===== src/rtl/rpn_pkg.sv =====
// rpn_pkg: opcodes, error codes and FSM state encoding shared by the RPN engine.
package rpn_pkg;
    localparam logic [2:0] OP_PUSH = 3'd0;
    localparam logic [2:0] OP_POP  = 3'd1;
    localparam logic [2:0] OP_ADD  = 3'd2;
    localparam logic [2:0] OP_SUB  = 3'd3;
    localparam logic [2:0] OP_MUL  = 3'd4;
    localparam logic [2:0] OP_DUP  = 3'd5;
    localparam logic [2:0] OP_SWAP = 3'd6;
    localparam logic [2:0] OP_CLR  = 3'd7;
    localparam logic [1:0] ERR_OK      = 2'b00;
    localparam logic [1:0] ERR_UNDER   = 2'b01;
    localparam logic [1:0] ERR_OVER    = 2'b10;
    localparam logic [1:0] ERR_ILLEGAL = 2'b11;
    localparam logic [1:0] ST_IDLE = 2'd0;
    localparam logic [1:0] ST_EXEC = 2'd1;
    localparam logic [1:0] ST_MUL  = 2'd2;
endpackage


===== src/rtl/rpn_mul_seq.sv =====
// rpn_mul_seq: shift-add multiplier; the start edge performs the first step, so the
// product is ready and done pulses W cycles after start.
module rpn_mul_seq #(
    parameter int W = 8
) (
    input  logic           clk,
    input  logic           rst,
    input  logic           start,
    input  logic [W-1:0]   a,
    input  logic [W-1:0]   b,
    output logic           busy,
    output logic           done,
    output logic [2*W-1:0] prod
);
    localparam int CW = $clog2(W);
    logic [W-1:0]  a_r;
    logic [CW-1:0] cnt;
    function automatic logic [2*W-1:0] step(input logic [2*W-1:0] p, input logic [W-1:0] m);
        logic [W:0] hi;
        hi = {1'b0, p[2*W-1:W]} + (p[0] ? {1'b0, m} : '0);
        return {hi, p[W-1:1]};
    endfunction
    assign busy = cnt != '0;
    always_ff @(posedge clk) begin
        if (rst) begin
            cnt  <= '0;
            done <= 1'b0;
        end else begin
            done <= 1'b0;
            if (start) begin
                a_r  <= a;
                prod <= step({{W{1'b0}}, b}, a);
                cnt  <= CW'(W - 1);
            end else if (busy) begin
                prod <= step(prod, a_r);
                cnt  <= cnt - 1'b1;
                done <= cnt == CW'(1);
            end
        end
    end
endmodule


===== src/rtl/rpn_stack_core.sv =====
// rpn_stack_core: RPN operand stack and ALU behind a valid/ready op port.
// The EXEC state is the retire cycle: done pulses and a new op may be accepted.
module rpn_stack_core
    import rpn_pkg::*;
#(
    parameter int DATA_W = 8,
    parameter int DEPTH  = 8,
    parameter int CNT_W  = $clog2(DEPTH + 1)
) (
    input  logic              CLOCK_50,
    input  logic              reset,
    input  logic              op_valid,
    output logic              op_ready,
    input  logic [2:0]        op_code,
    input  logic [DATA_W-1:0] op_data,
    output logic [DATA_W-1:0] top,
    output logic [DATA_W-1:0] next,
    output logic [CNT_W-1:0]  depth,
    output logic              done,
    output logic              carry,
    output logic [1:0]        err
);
    logic [1:0]          state;
    logic [DATA_W-1:0]   stk [DEPTH];
    logic [DATA_W:0]     sum, diff;
    logic [2*DATA_W-1:0] prod;
    logic [1:0]          fault;
    logic                accept, mul_start, mul_busy, mul_done;
    assign top       = stk[0];
    assign next      = stk[1];
    assign op_ready  = state != ST_MUL && !mul_busy;
    assign done      = state == ST_EXEC;
    assign accept    = op_valid && op_ready;
    assign sum       = {1'b0, stk[1]} + {1'b0, stk[0]};
    assign diff      = {1'b0, stk[1]} - {1'b0, stk[0]};
    // Popped slots are zero-filled, so top/next read 0 past the valid depth.
    assign fault = ((op_code == OP_POP || op_code == OP_DUP) && depth == '0) ? ERR_UNDER :
                   ((op_code inside {OP_ADD, OP_SUB, OP_MUL, OP_SWAP}) && depth < CNT_W'(2)) ? ERR_UNDER :
                   ((op_code == OP_PUSH || op_code == OP_DUP) && depth == CNT_W'(DEPTH)) ? ERR_OVER :
                   ERR_OK;
    assign mul_start = accept && op_code == OP_MUL && fault == ERR_OK;
    rpn_mul_seq #(.W(DATA_W)) u_mul (
        .clk  (CLOCK_50),
        .rst  (reset),
        .start(mul_start),
        .a    (stk[1]),
        .b    (stk[0]),
        .busy (mul_busy),
        .done (mul_done),
        .prod (prod)
    );
    always_ff @(posedge CLOCK_50) begin
        if (reset) begin
            for (int i = 0; i < DEPTH; i++) stk[i] <= '0;
            depth <= '0;
            carry <= 1'b0;
            err   <= ERR_OK;
            state <= ST_IDLE;
        end else if (state == ST_MUL) begin
            if (mul_done) begin
                stk[0] <= prod[DATA_W-1:0];
                for (int i = 1; i < DEPTH - 1; i++) stk[i] <= stk[i+1];
                stk[DEPTH-1] <= '0;
                depth <= depth - 1'b1;
                carry <= |prod[2*DATA_W-1:DATA_W];
                err   <= ERR_OK;
                state <= ST_EXEC;
            end
        end else if (accept) begin
            state <= mul_start ? ST_MUL : ST_EXEC;
            if (fault != ERR_OK) begin
                err   <= fault;
                carry <= 1'b0;
            end else if (op_code != OP_MUL) begin
                err   <= ERR_OK;
                carry <= op_code == OP_ADD ? sum[DATA_W] : op_code == OP_SUB ? diff[DATA_W] : 1'b0;
                case (op_code)
                    OP_PUSH, OP_DUP: begin
                        stk[0] <= op_code == OP_PUSH ? op_data : stk[0];
                        for (int i = 1; i < DEPTH; i++) stk[i] <= stk[i-1];
                        depth <= depth + 1'b1;
                    end
                    OP_POP, OP_ADD, OP_SUB: begin
                        stk[0] <= op_code == OP_ADD ? sum[DATA_W-1:0] :
                                  op_code == OP_SUB ? diff[DATA_W-1:0] : stk[1];
                        for (int i = 1; i < DEPTH - 1; i++) stk[i] <= stk[i+1];
                        stk[DEPTH-1] <= '0;
                        depth <= depth - 1'b1;
                    end
                    OP_SWAP: begin
                        stk[0] <= stk[1];
                        stk[1] <= stk[0];
                    end
                    OP_CLR: begin
                        for (int i = 0; i < DEPTH; i++) stk[i] <= '0;
                        depth <= '0;
                    end
                    default: ;
                endcase
            end
        end else begin
            state <= ST_IDLE;
        end
    end
endmodule


===== config.mk =====
export PLATFORM = ihp-sg13g2
export DESIGN_NAME = rpn_stack_core
export DESIGN_NICKNAME = d
export VERILOG_FILES = /design/src/rtl/rpn_pkg.sv /design/src/rtl/rpn_mul_seq.sv /design/src/rtl/rpn_stack_core.sv
export SDC_FILE = /design/constraint.sdc
export NUM_CORES = 1
export LEC_CHECK = 0
export ABC_AREA = 1
export BUFFER_PORTS_ARGS = -buffer_cell sg13g2_buf_4
export CORE_MARGIN = 22
export CORE_UTILIZATION = 50
export CTS_BUF_LIST = sg13g2_buf_4
export DETAILED_ROUTE_END_ITERATION = 8
export HOLD_SLACK_MARGIN = 0.06
export PLACE_DENSITY = 0.75
export SYNTH_ARGS = -nofsm -noshare
export SYNTH_HDL_FRONTEND = slang
export SYNTH_SLANG_ARGS = --single-unit

===== constraint.sdc =====
create_clock -name CLOCK_50 -period 1.8 [get_ports CLOCK_50]
set_input_delay 0.18 -clock CLOCK_50 [delete_from_list [all_inputs] [get_ports CLOCK_50]]
set_output_delay 0.18 -clock CLOCK_50 [all_outputs]
set_load 0.02 [all_outputs]

==> results of run 1 <==
[synthesized netlist by cell type, types with 6 or more instances]
cell type  instances  area share [%]
nor2_1            85             5.7
nor2_2            11             1.1
a221oi_1          11             1.5
nor2b_1           11            0.92
xnor2_1            8             1.1
inv_2              9            0.60
o21ai_1           98             8.2
nand2_1          107             7.2
nor3_1             7            0.59
nand2_2            6            0.60
a21oi_1           76             6.4
a22oi_1           42             4.2
buf_2             10            0.84
buf_1             35             2.3
dfrbpq_1         101              46
nand3_1           35             2.9
inv_1             93             4.7
[flip-flops by register name (all words and copies together), names as in the netlist]
register    cells
carry           1
u_mul.prod     16
u_mul.cnt       3
state           2
u_mul.done      1
depth           4
stk            64
err             2
u_mul.a_r       8
[worst min-delay path, delay by kind of cell]
| kind | cells | cell delay, ns |
|---|---|---|
| AND/OR/NAND/NOR | 2 | 0.12 |
| buffers and inverters | 1 | 0.06 |
| AO/OA/AOI/OAI | 2 | 0.12 |
[routing by layer]
layer   vias to the layer above  global-route usage [%]
Metal3                      127                    13.4
Metal2                     2457                    18.3
Metal1                     2983                       -
Metal4                        0                       0
Metal5                        -                       0
[kinds of logic (layout without fill, tap and decap cells)]
family / count (synthesis) / in the layout / synth area share, %
other: 1 / 101 / 0.0671
flip-flops: 101 / 101 / 45.7
AND/OR/NAND/NOR: 280 / 280 / 21.0
multiplexers: 5 / 5 / 0.839
AO/OA/AOI/OAI: 231 / 231 / 20.8
buffers and inverters: 157 / 257 / 9.88
XOR/XNOR: 13 / 13 / 1.74
[layout make-up]
type	count	share of cell area [%]
clock buffers	17	1.94
clock inverters	11	0.472
inverters	105	4.92
flip-flops and latches	101	39.0
tie cells	101	5.78
multi-input cells	529	38.0
repair buffers	124	9.88
[stage by stage]
stage | instance area [sq um] | setup TNS, ns | setup slack [ns] | hold WS [ns]
6_report | 12700 | 0 | 0.110 | 0.215
5_1_grt | 12700 | -0.0435 | -0.0101 | 0.190
4_1_cts | 12500 | 0 | 0.0241 | 0.159
3_5_place_dp | 12200 | -0.00128 | -0.00128 | 0.274
3_3_place_gp | 12200 | 0 | 0.0697 | 0.271
2_1_floorplan | 11500 | 0 | 0.238 | 0.262
[path summary, 6_finish.rpt]
path	startpoint	to	slack [ns]	cells after the start
hold reg to reg	u_mul.cnt[2]	u_mul.done	0.29	1
setup reg to reg	u_mul.cnt[2]	stk[0][0]	0.11	17
hold / removal	op_data[5]	stk[0][5]	0.21	5
setup / recovery	u_mul.cnt[2]	stk[0][0]	0.11	17
[repair_timing]
item / in CTS / in global routing
setup buffers: 0 / 12
cloned: 0 / 0
gates resized for setup: 2 / 23
pin swaps: 0 / 8
setup endpoints to repair: 7 / 55
hold endpoints to repair: 2 / 0
hold buffers: 1 / 0
[where the power goes]
part	switching [mW]	internal [mW]
logic	1.23	0.849
clock network	0.519	0.365
registers	0.295	3.72
==> results.md, run 1 <==
- Pins over their fanout limit: 1
- Most frequent cells in the layout: nand2_1 (104), inv_1 (101), tiehi (101)
- Inst Count DP: 947
- Minimum clock period: 1.69 ns
- IO Pins: 39
- H-tree depth: 4
- TritonCTS clock tree: done
- Mapped Avg Cell Area: 13.7 sq um
- Skew final: 0.00890 ns
- Die area: ~37000 sq um
- Routed wire length on Metal4: 611 um
- Worst-Margin Slew: 0.303 ns
- Max_slew headroom: 87.9%
- Ys Warns: 1
- Commonest non-fill, non-tap cell in the layout: nand2_1
- Gpl congestion: 0.504
- Crit path top cell by count: nor2_2
- Die width: roughly 190 um
- Crit path buf inv count: 4
- Final hold violations: 0
- Final WL: 20.7 mm
- Clock Tree Buf Depth: 2
- Die height: ~190 um
- Row cnt: 38
- Fin crit share: between 90% and 100%
- Setup Crit Path Kind: reg2reg
- Failing checks: max-fanout violations
- Area delta synth->final: 17.3%
- Yosys cell types: 33
- Top sig layer: Metal4
- Well-Tap Cells: 0
- Fillers: 1178
- Multi-input gate area: 4820 sq um
- Vias post-DR: 5567
- Insertion delay to the later sink of the worst-skew pair: 0.30 ns
- Total Routing Usage GR: 7.80%
- Final HPWL DP: between 15 and 20 mm
- # setup viols final: 0
- Hold Crit Class: in2reg
- Fmax: 0.592 GHz
- Mapped cell area: approximately 11000 sq um
- Syn Inst Count: 788
- Number of synthesized register bits: 101
- Max VDD drop: ~7000 uV
- Final instance count without filler cells: 988
- Initial antenna violation count: 0
- Clock buffer count from CTS: 17
- Metal3 wire len: 9.80 mm
- ANT cells: 0
- Global-route wire length before repair: 33.2 mm
- Leakage power: 576 nW
- Overall power: ~7 mW
- Grt total ovfl: 0
- Largest net degree at the start of global routing: 17
- Slowest stage delay, CP: roughly 0.2 ns
- First-pass DRT Iterations: 4
- # DRC: 0
- Critical Path RT: around 2.0 ns
- Via/cell ratio: 5.63
- CTS Sinks: 101
- Max Transition Viols Final: 0
- Core area: 21100 sq um
- Fin util: around three fifths
- PwrDens: 550 nW/um^2
- Fin nets: 993
- Layout cell share with drive strength beyond 1: 11.8%
- Vias in the first global route: 5556
- Port Buf Inserts: 38
- Outcome: finished, violations left
- DR WL/cell: 20.9 um
- Clock transition at the registers of the reported paths: roughly 0.060 ns
- Data arrival time of the critical path: 1.87 ns
- Crit end category: register
- CP delay by family, top: simple AND/OR/NAND/NOR gates
- Top FF cell, synth: dfrbpq_1
- CP Cell Sequence: nor3_2, inv_2, nor2_2, nand2_2, nor2_2, inv_4, nor3_2, nor2_2, inv_4, nor2_1, nand2_2, nor2_2, inv_4, nand2_2, a21o_1, a221oi_1, nor2_1
- Seq/Total Area, Yosys: 45.7%
- Initial Util: 51.3%
- Initial DRC count: 235
- Post-route ant nets: 0
- Crit-path slowest cell: dfrbpq_1
- DRT Metal2 WL: 10.3 mm
- Max-Cap Viols: 0
- Root Driver: buf_4
- Startpoint types: register
- Seq. cell area: a little under 5000 sq um
- CP Max Fanout: 6
No activity file was read; power rests on OpenSTA's default activity.
==> run 2, diff against run 1 <==
clock period = 1.75 ns   (was 1.8 ns; I/O delays follow)
==> run 2 against run 1 <==
Against the previous run:
- the run still ends with max-fanout violations unresolved
- critical endpoint is now stk[0][2]
- register-to-register slack is essentially flat
- via count increased by 0.41%
- critical path type unchanged
- cell count grew 0.10%
- worst hold slack worse by 0.027 ns
- wire length fell by 1.2%
- maximum frequency is 3.0% higher
- global-route usage fell by 0.097 points
- non-clock buffer count up 1
==> results.md, run 2 (same netlist as run 1, synthesis figures left out) <==
- TritonCTS clock tree: done
- Via/cell ratio: 5.65 (+0.31%)
- Global-route wire length before repair: 33.1 mm (-0.41%)
- Port Buf Inserts: 38 (unchanged)
- Worst-Margin Slew: 0.317 ns (+0.0148 ns)
- PwrDens: 565 nW/um^2 (+2.7%)
- Fin crit share: 93.8% (-0.099 points)
- Initial DRC count: 263 (+12%)
- Die area: 36500 sq um (unchanged)
- Row cnt: 38 (unchanged)
- # DRC: 0 (unchanged)
- # setup viols final: 0 (unchanged)
- Area delta synth->final: 17.5%
- Final WL: 20.4 mm (-1.2%)
- Inst Count DP: 949 (+0.21%)
- Vias in the first global route: 5576 (+0.36%)
- Minimum clock period: 1.64 ns (-0.0487 ns)
- First-pass DRT Iterations: 4 (unchanged)
- Crit end category: register
- Hold Crit Class: in2reg
- Max VDD drop: 9020 uV (+28%)
- Clock Tree Buf Depth: 2 (unchanged)
- Post-route ant nets: 0 (unchanged)
- Insertion delay to the later sink of the worst-skew pair: 0.30 ns (about the same)
- Data arrival time of the critical path: 1.81 ns (-0.06 ns)
- Gpl congestion: 0.499 (-0.93%)
- Core area: 21100 sq um (unchanged)
- Clock buffer count from CTS: 17 (unchanged)
- Well-Tap Cells: 0 (unchanged)
- Design area: 12700 sq um (+0.16%)
- Largest net degree at the start of global routing: 17 (unchanged)
- Initial antenna violation count: 0 (unchanged)
- Root Driver: buf_4
- Max-Cap Viols: 0 (unchanged)
- Skew final: 0.00913 ns (+0.000231 ns)
- Layout cell share with drive strength beyond 1: 12.0% (+0.19 points)
- Final instance count without filler cells: 989 (+0.10%)
- Final worst setup slack: 0.108 ns (-0.00131 ns)
- Final HPWL DP: 16.1 mm (about the same)
- IO Pins: 39 (unchanged)
- Fmax: 0.609 GHz (+3.0%)
- Outcome: finished, violations left
- Multi-input gate area: 4810 sq um (-0.23%)
- Max_slew headroom: 87.3% (-0.59 points)
- Fin nets: 994 (+0.10%)
- Failing checks: max-fanout violations
- CTS Sinks: 101 (unchanged)
- Leakage power: 573 nW (-0.39%)
- Post-placement cell area: 12300 sq um (+0.43%)
- Unrepaired setup endpoints after global routing: true
- Largest Register: stk
- Setup WS pre-CTS: 0.0381 ns (+0.0394 ns)
- CP Max Fanout: 8 (+2)
- Most frequent cells in the layout: nand2_1 (106), inv_1 (103), tiehi (101)
- H-tree depth: 4 (unchanged)
- Pins over their fanout limit: 1 (unchanged)
- Die height: 191 um (unchanged)
- Clock transition at the registers of the reported paths: 0.05 ns (about the same)
- Max reg flops: 64 (unchanged)
- Initial Util: 51.3% (unchanged)
- Biggest regs: stk (64), u_mul.prod (16), u_mul.a_r (8)
- Commonest non-fill, non-tap cell in the layout: nand2_1
- Fillers: 1198 (+1.7%)
- Critical Path RT: 1.92 ns (-0.06 ns)
- Die width: 191 um (unchanged)
- Setup Crit Path Kind: reg2reg
- Max Transition Viols Final: 0 (unchanged)
- Grt total ovfl: 0 (unchanged)
- Seq. cell area: 4960 sq um (about the same)
- Worst hold slack: 0.187 ns (-0.0274 ns)
- Vias post-DR: 5590 (+0.41%)
- ANT cells: 0 (unchanged)
- Final hold violations: 0 (unchanged)
- Total Routing Usage GR: 7.70% (-0.097 points)
- Startpoint types: register
- DR WL/cell: 20.7 um (-1.3%)
## run 2: cell count changes in the layout (fill, tap and decap cells not counted), sizes merged
cell and change:
buf +1
## run 2: what timing repair did
| action | in CTS | in global routing |
|---|---|---|
| hold buffers | 1 | 0 |
| hold endpoints to repair | 2 | 0 |
| setup buffers | 0 | 11 |
| resized for setup | 0 | 19 |
| setup endpoints to repair | 0 | 49 |
## run 2: final cells by class
cell class / instances / share of cell area, %
clock buffer: 17 / 1.94
clock inverter: 11 / 0.471
inverter: 105 / 4.77
multi-input combinational: 529 / 37.8
sequential: 101 / 39.0
tie: 101 / 5.77
timing repair buffer: 125 / 10.2
## run 2: critical path, cell delays in order, from the launching register on
cell	delay [ns]
dfrbpq_2	0.21
nor3_2	0.13
inv_2	0.06
nor2_2	0.06
nand2_2	0.07
nor2_2	0.08
inv_2	0.08
nor3_2	0.10
buf_2	0.13
inv_1	0.05
a21oi_2	0.09
inv_2	0.10
o21ai_1	0.11
inv_1	0.05
o21ai_1	0.09
nand2_1	0.06
o21ai_1	0.04
## run 2: worst paths after layout
| kind | from | end | slack (ns) | cells past startpoint |
|---|---|---|---|---|
| max reg2reg | u_mul.cnt[2] | stk[0][2] | 0.11 | 16 |
| max | u_mul.cnt[2] | stk[0][2] | 0.11 | 16 |
| min reg2reg | u_mul.cnt[2] | u_mul.done | 0.28 | 1 |
| min | op_valid | err[1] | 0.19 | 5 |
## run 2: report_power, final
part           switching [mW]  internal (mW)  total, mW
Clock                   0.518          0.375      0.893
Sequential              0.304           3.83       4.14
Combinational            1.26          0.887       2.15
Total                    2.08           5.10       7.18
## run 2: routing by layer
layer   GRT usage, %  routed length, um  vias to the layer above
Metal1             -                  -                     2982
Metal2          18.0              10200                     2499
Metal3          13.3               9700                      105
Metal4        0.0370                526                        4
Metal5             0                 14                        -
## run 2: metrics by stage
step | power (mW) | TNS (ns) | util [%]
floorplan | 5.61 | 0 | -
global placement | 6.20 | 0 | 58.1
detailed placement | 6.25 | 0 | 58.1
CTS | 7.14 | 0 | 59.7
global route | 7.62 | -0.0748 | 60.3
finish | 7.18 | 0 | 60.3
